## config.mk

```make
export PLATFORM = asap7
export DESIGN_NAME = sdram_arbiter
export DESIGN_NICKNAME = d
export VERILOG_FILES = /design/src/rtl/sdram_arbiter.sv
export SDC_FILE = /design/constraint.sdc
export NUM_CORES = 1
export LEC_CHECK = 0
export BUFFER_PORTS_ARGS = -buffer_cell BUFx2_ASAP7_75t_R
export CAP_MARGIN = 30
export CORE_ASPECT_RATIO = 0.7
export CORE_UTILIZATION = 39
export CORNER = WC
export CTS_BUF_LIST = BUFx8_ASAP7_75t_R
export DETAILED_ROUTE_END_ITERATION = 8
export PLACE_DENSITY = 0.55
export SYNTH_ARGS = -nofsm -noshare
export SYNTH_HDL_FRONTEND = slang
export SYNTH_SLANG_ARGS = --single-unit
```

## constraint.sdc

```tcl
# times in ps, capacitances in fF
create_clock -name iclk -period 575 [get_ports iclk]
set_input_delay 28.75 -clock iclk [delete_from_list [all_inputs] [get_ports iclk]]
set_output_delay 28.75 -clock iclk [all_outputs]
set_load 1 [all_outputs]
```

## src/rtl/sdram_arbiter.sv

```systemverilog
// rtl/sdram_arbiter.sv - SDRAM bus arbiter for the read, write and auto-refresh sequencers
module sdram_arbiter #(
    parameter int REFRESH_PERIOD = 390,
    parameter int TIMEOUT        = 255,
    parameter int GAP_CYCLES     = 2
) (
    input  logic iclk,
    input  logic ireset,
    input  logic iinit_fin,
    input  logic iwr_req,
    input  logic ird_req,
    output logic owr_done,
    output logic ord_done,
    output logic owr_enb,
    output logic ord_enb,
    output logic oref_enb,
    output logic owr_start,
    output logic ord_start,
    output logic oref_start,
    input  logic iwr_fin,
    input  logic ird_fin,
    input  logic iref_fin,
    output logic obusy,
    output logic oerr,
    output logic oref_overrun
);

    localparam int RW = $clog2(REFRESH_PERIOD);
    localparam int GW = $clog2(GAP_CYCLES + 1);
    localparam logic [RW-1:0] REF_LAST = RW'(REFRESH_PERIOD - 1);
    localparam logic [7:0]    TO_LAST  = 8'(TIMEOUT - 1);
    localparam logic [GW-1:0] GAP_LAST = GW'(GAP_CYCLES - 1);

    typedef enum logic [2:0] {
        S_WAIT_INIT,
        S_IDLE,
        S_GRANT,
        S_BUSY,
        S_GAP
    } state_t;

    typedef enum logic [1:0] {
        SEL_WR,
        SEL_RD,
        SEL_REF
    } sel_t;

    state_t          state, state_n;
    sel_t            winner, winner_n;
    logic            last_rd;
    logic [7:0]      to_cnt;
    logic [GW-1:0]   gap_cnt;
    logic [RW-1:0]   ref_cnt;
    logic            ref_pending;
    logic            ref_wrap;
    logic            win_fin;
    logic            busy_fin;
    logic            busy_timeout;
    logic            enb_keep;

    always_comb begin
        win_fin = 1'b0;
        case (winner)
            SEL_WR:  win_fin = iwr_fin;
            SEL_RD:  win_fin = ird_fin;
            SEL_REF: win_fin = iref_fin;
            default: win_fin = 1'b0;
        endcase
    end

    always_comb begin
        state_n      = state;
        winner_n     = winner;
        busy_fin     = 1'b0;
        busy_timeout = 1'b0;
        case (state)
            S_WAIT_INIT: begin
                if (iinit_fin) state_n = S_IDLE;
            end
            S_IDLE: begin
                // Refresh outranks data; read/write alternate when both are asking.
                if (ref_pending) begin
                    winner_n = SEL_REF;
                    state_n  = S_GRANT;
                end else if (iwr_req && ird_req) begin
                    winner_n = last_rd ? SEL_WR : SEL_RD;
                    state_n  = S_GRANT;
                end else if (iwr_req) begin
                    winner_n = SEL_WR;
                    state_n  = S_GRANT;
                end else if (ird_req) begin
                    winner_n = SEL_RD;
                    state_n  = S_GRANT;
                end
            end
            S_GRANT: begin
                state_n = S_BUSY;
            end
            S_BUSY: begin
                if (win_fin) begin
                    busy_fin = 1'b1;
                    state_n  = S_GAP;
                end else if (to_cnt == TO_LAST) begin
                    busy_timeout = 1'b1;
                    state_n      = S_GAP;
                end
            end
            S_GAP: begin
                if (gap_cnt == GAP_LAST) state_n = S_IDLE;
            end
            default: begin
                state_n = S_WAIT_INIT;
            end
        endcase
    end

    assign enb_keep = (state == S_GRANT) ||
                      ((state == S_BUSY) && !busy_fin && !busy_timeout);
    assign ref_wrap = (state != S_WAIT_INIT) && (ref_cnt == REF_LAST);

    always_ff @(posedge iclk or posedge ireset) begin
        if (ireset) begin
            state   <= S_WAIT_INIT;
            winner  <= SEL_WR;
            last_rd <= 1'b0;
            to_cnt  <= '0;
            gap_cnt <= '0;
        end else begin
            state   <= state_n;
            winner  <= winner_n;
            if (state == S_GRANT && winner != SEL_REF) last_rd <= (winner == SEL_RD);
            to_cnt  <= (state == S_BUSY) ? to_cnt + 8'd1 : 8'd0;
            gap_cnt <= (state == S_GAP) ? gap_cnt + GW'(1) : '0;
        end
    end

    always_ff @(posedge iclk or posedge ireset) begin
        if (ireset) begin
            ref_cnt      <= '0;
            ref_pending  <= 1'b0;
            oref_overrun <= 1'b0;
        end else begin
            if (state == S_WAIT_INIT || ref_wrap) ref_cnt <= '0;
            else                                  ref_cnt <= ref_cnt + RW'(1);
            // A wrap coinciding with a refresh grant re-arms pending for the new period.
            if (ref_wrap) begin
                ref_pending <= 1'b1;
                if (ref_pending) oref_overrun <= 1'b1;
            end else if (state == S_GRANT && winner == SEL_REF) begin
                ref_pending <= 1'b0;
            end
        end
    end

    always_ff @(posedge iclk or posedge ireset) begin
        if (ireset) begin
            owr_enb    <= 1'b0;
            ord_enb    <= 1'b0;
            oref_enb   <= 1'b0;
            owr_start  <= 1'b0;
            ord_start  <= 1'b0;
            oref_start <= 1'b0;
            owr_done   <= 1'b0;
            ord_done   <= 1'b0;
            obusy      <= 1'b1;
            oerr       <= 1'b0;
        end else begin
            owr_enb    <= enb_keep && (winner == SEL_WR);
            ord_enb    <= enb_keep && (winner == SEL_RD);
            oref_enb   <= enb_keep && (winner == SEL_REF);
            owr_start  <= (state == S_GRANT) && (winner == SEL_WR);
            ord_start  <= (state == S_GRANT) && (winner == SEL_RD);
            oref_start <= (state == S_GRANT) && (winner == SEL_REF);
            owr_done   <= busy_fin && (winner == SEL_WR);
            ord_done   <= busy_fin && (winner == SEL_RD);
            obusy      <= (state_n != S_IDLE);
            if (busy_timeout) oerr <= 1'b1;
        end
    end

    enb_onehot: assert property (@(posedge iclk) disable iff (ireset)
        $onehot0({owr_enb, ord_enb, oref_enb}));

endmodule

```

# --- After elaboration in Yosys (flattened, before gate mapping) ---
# Cells that the tools add are included.
# Widths: inputs -> output; s select.
totals:
  out_inout_bits: 11
  register_bits: 37
  wordCells: 81
  input_bits: 8
classes:
  n_eq_ne: 11
  reduce_logical: 24
  addsub: 3
  muxes: 25
op_table:
  columns: ["op", "count"]
  rows:
  - ["$mux 3", 8]
  - ["$pmux 3 s5", 1]
  - ["$logic_and 1x1->1", 13]
  - ["$mux 2", 5]
  - ["$add 9x1->9 const B", 1]
  - ["$eq 9x9->1 const B", 1]
  - ["$mux 9", 1]
  - ["$add 8x1->8 const B", 1]
  - ["$eq 8x8->1 const B", 1]
  - ["$mux 1", 8]
  - ["$mux 8", 1]
  - ["$eq 3x2->1 const B", 2]
  - ["$eq 2x1->1 const B", 2]
  - ["$reduce_and 2->1", 2]
  - ["$reduce_bool 4->1", 1]
  - ["$eq 3x1->1 const B", 1]
  - ["$eq 3x3->1 const B", 1]
  - ["$logic_not 3->1", 1]
  - ["$ne 3x1->1 const B", 1]
  - ["$pmux 1 s3", 1]
  - ["$reduce_bool 3->1", 1]
  - ["$add 2x1->2 const B", 1]
  - ["$eq 2x2->1 const B", 1]
  - ["$logic_not 1->1", 2]
  - ["other kinds (4)", 5]

# --- Depth between registers and ports, before layout ---
logic_depth:
  ltp_word: 9
  mapped_depth: 5
  ltp_nobuf: 4

# --- Worst setup path after synthesis ---
# OpenSTA, ideal clock, no wires.
synth_path:
  kind: "reg-to-reg"
  start: "register ref_cnt[0]"
  end: "register ref_cnt[8]"
  stages_incl_launch_ff: 5
  setup_ps: 33.6
  arrival_time_ps: 359.3
  slack_ps: 182.2
  cell_sequence: "DFFASRHQNx1 OR4x2 OR5x1 XOR2x2 AND2x4"
synth_via:
  elab_chain_cells: 4
  word_cells_on_any_way: 5
  cone_classes: "add/sub (1); eq/ne (1); mux (1); reduce/logical (2)"
synth_lines:
  columns: ["item", "line_no", "rtl"]
  rows:
  - ["start: declaration", "53", "logic [RW-1:0] ref_cnt;"]
  - ["start signal: assignment", "144", "else ref_cnt <= ref_cnt + RW'(1);"]
  - ["branches (longest 3 deep; another with $add 9x1->9)", null, null]
  - ["$mux 9 *", "143", "if (state == S_WAIT_INIT || ref_wrap) ref_cnt <= '0;"]
# Mark *: on every way between the ends.
# A chain may end at the register's enable or synchronous reset.

# --- Worst setup path after layout ---
# Same ends and word-level chain as after synthesis.

==> summary.txt <==
Worst setup path
  – Worst reg2reg setup slack: 170 ps
  – Logic depth of the worst register-to-register path: 4
  – Worst setup path start: ref_cnt[0]
  – Worst setup endpoint: ref_cnt[8]
  – Worst Setup End Kind: flip-flop
  – Worst Setup Start Kind: flip-flop
  – Worst r2r src: ref_cnt[0]
  – Biggest fanout along the worst timing path: 6
  – Reg-to-Reg End: ref_cnt[8]
  – CP required: 613 ps
  – Arrival time of data at the critical path endpoint: approximately 440 ps
  – Worst Setup Path Type: reg -> reg

Synth
  – Post-synth top area cell: DFFASRHQNx1_ASAP7_75t_R
  – Average instance area after synthesis: 0.151 sq um
  – Post-Syn Instances: around 170
  – Library cells used by synthesis: 26
  – Biggest area contributors in the synthesized netlist: DFFASRHQNx1_ASAP7_75t_R, AND3x1_ASAP7_75t_R, INVx1_ASAP7_75t_R, AO21x1_ASAP7_75t_R, NAND2x1_ASAP7_75t_R
  – FF+latch count, synth: 37
  – Sequential element share of the synthesized area: 0.549
  – Netlist area before placement: ~26 sq um
  – Synth Warn #: 1
  – Fraction of post-synthesis cell area in the top cell type by area: 0.549

Placed design
  – Number of I/O port buffers: 18
  – GP Congestion: 0.534
  – HPWL after detailed placement: between 300 and 400 um
  – DP Cell Count: 268

Clock network
  – Worst-Skew Late Latency: between 60 and 70 ps
  – H-Tree Level Count: 2
  – Maximum buffer depth of the clock tree: 2
  – Number of sinks on the clock net: 37
  – Number of gates resized after cts: 0
  – Num CTS Buffers: 5
  – Buffers inserted during post-CTS setup optimization: 0
  – Clock Pin Slew Worst Setup and Hold Paths: 22 ps
  – CTS tree: built
  – Cell at the root of the clock tree: BUFx8_ASAP7_75t_R

Min path
  – HP Class: in -> reg
  – Min-delay src: iinit_fin

Die
  – Overall die width: 11.7 um
  – Floorplan die height: approximately 8.8 um
  – Site Rows: 24
  – Area enclosed by the die boundary: 102 sq um
  – Starting Density: 0.410
  – Total I/O pin count: 19
  – Core region area: approximately 62 sq um

Pwr
  – Sequential share of power: 0.399
  – Switching power share of the total: 0.353
  – Lkg Pwr: about 290 nW
  – Internal portion of total power: 0.129 mW
  – Total net switching power: slightly above 0.07 mW
  – Power density cells: 6470 nW/um^2
  – Combinational power share: 0.360
  – Peak ir drop on the vdd network: ~2.1 mV
  – Clock network power share: 0.242

STA
  – Worst clock skew on the final layout: ~3.2 ps
  – Final critical-path share of the clock period: 0.704
  – Hold Fails Final Rpt: 0
  – Fmax: 2470 MHz
  – Relative slew margins: 0.225
  – Setup repair after global routing missed its margin: false
  – Least-Margin Pin Slew: about 250 ps
  – Final critical delay including setup and external delays: about 400 ps
  – Total Neg Setup Slack: 0 ps
  – Number of setup violations in the final report: 0
  – Number of max-slew violations in the final report: 0

Routing
  – First-iteration detailed-routing DRC count: 19
  – Wirelength per Cell: 1.55 um
  – DRC violation count after routing: 0
  – Total Wirelength: between 400 and 500 um
  – Antenna-violating nets left: 0
  – Wl on M2: between 150 and 200 um
  – Number of iterations in the first detailed-routing pass: 4
  – Highest routed metal layer: M5
  – Number of vias after detailed routing: roughly 1700
  – DR WL M4: around 30 um
  – Number of vias per cell after detailed routing: around 6.0
  – M3 wire len: roughly 200 um

Global route
  – Largest net degree at the start of global routing: 38
  – Via count of the first global-routing pass: approximately 1600
  – Total congestion overflow after global routing: 0
  – Global-route total usage across every layer: 0.0550
  – First-pass GRT wire length: 722 um

Run
  – Number of violations of the max-capacitance limit: 0

Cells and area
  – Net count reported at finish: between 200 and 250
  – Final non-filler cell total: 277
  – Antenna cell count: 0
  – Area growth from synthesis to layout: 21.0%
  – Fraction of layout instances using a drive strength above 1: 0.223
  – Share of the core filled with cells: 0.496
  – Final-layout fill cell count: approximately 310
  – Top library cells by usage in the layout, fill and taps aside: DFFASRHQNx1_ASAP7_75t_R, TIEHIx1_ASAP7_75t_R, INVx1_ASAP7_75t_R

Status
  – Outcome: complete, no violations
==> power by group through the flow <==
stage / logic (mW) / clock network (mW) / registers (mW)
finish: 0.0720 / 0.0483 / 0.0798
global route: 0.0766 / 0.0507 / 0.0810
CTS: 0.0726 / 0.0494 / 0.0797
detailed placement: 0.0718 / 0 / 0.0807
global placement: 0.0716 / 0 / 0.0803
floorplan: 0.0633 / 0 / 0.0770
==> kinds of logic after synthesis <==
| logic type | share of synthesized area |
|---|---|
| xor gates and xnor gates | 0.0314 |
| DFF | 0.549 |
| buffers and inverters | 0.0548 |
| other | 0.00171 |
| and+or+nand+nor | 0.281 |
| AOI/OAI and AO/OA | 0.0821 |
==> state kept, by name (all words and copies together), names as in the netlist, 2 cells and up <==
signal and count:
winner 2, ref_cnt 9, gap_cnt 2, to_cnt 8, state 3
==> synth_stat cells, drive strengths merged <==
library cell and count:
OA21 1, BUF 3, INV 27, OR4 6, AOI221 1, AND3 20, NAND2 12, XOR2 4
AO21 12, XNOR2 1, AND4 4, DFFASRHQN 37, AND2 12, OR3 6, OR5 4, AO22 1
NOR2 5, NOR3 1, AO221 1, AND5 3, TIEHI 1, OR2 3, OAI21 4
==> what timing repair did <==
action	in CTS	in global routing
setup endpoints to repair	0	0
hold buffers	2	0
endpoints found under the hold margin	2	0
==> worst min path at each step <==
stage,end,slack [ps],cells after the start
4_1_cts,obusy,11,3
6_report,obusy,10,3
3_5_place_dp,owr_done,61,2
3_3_place_gp,owr_done,60,2
5_1_grt,owr_done,11,3
2_1_floorplan,ord_done,32,1
==> per-stage QoR <==
| stage | setup slack, ps | cell area [sq um] | total power [mW] | hold slack (ps) |
|---|---|---|---|---|
| finish | 170 | 30.9 | 0.200 | 9.79 |
| global placement | 177 | 29.6 | 0.152 | 60.5 |
| global route | 163 | 30.9 | 0.208 | 11.3 |
| floorplan | 182 | 27.1 | 0.140 | 31.9 |
| detailed placement | 172 | 29.6 | 0.153 | 60.6 |
| CTS | 170 | 30.9 | 0.202 | 10.5 |
==> worst max-delay path, cell delays in order, from the launching register on <==
cell and delay (ps):
DFFASRHQNx1_ASAP7_75t_R 118, OR4x2_ASAP7_75t_R 91, OR5x1_ASAP7_75t_R 85, XOR2x2_ASAP7_75t_R 56, AND2x4_ASAP7_75t_R 26
==> routing by layer <==
metal  up-vias  GRT usage
M5           0     0.0182
M4          16     0.0216
M6           0          0
M3          57      0.102
M1         650          -
M2         938      0.128
M7           -          0
==> layout make-up <==
cell class                 count  area, sq um  share of cell area
clock buffer                   6         1.05              0.0339
clock inverter                 1       0.0875             0.00283
inverter                      27         1.20              0.0387
multi-input combinational    101         10.1               0.326
sequential                    37         14.0               0.454
tap                           48         1.40              0.0453
tie                           37         1.62              0.0523
timing repair buffer          20         1.46              0.0471
Power figures use the tool's default switching activity.
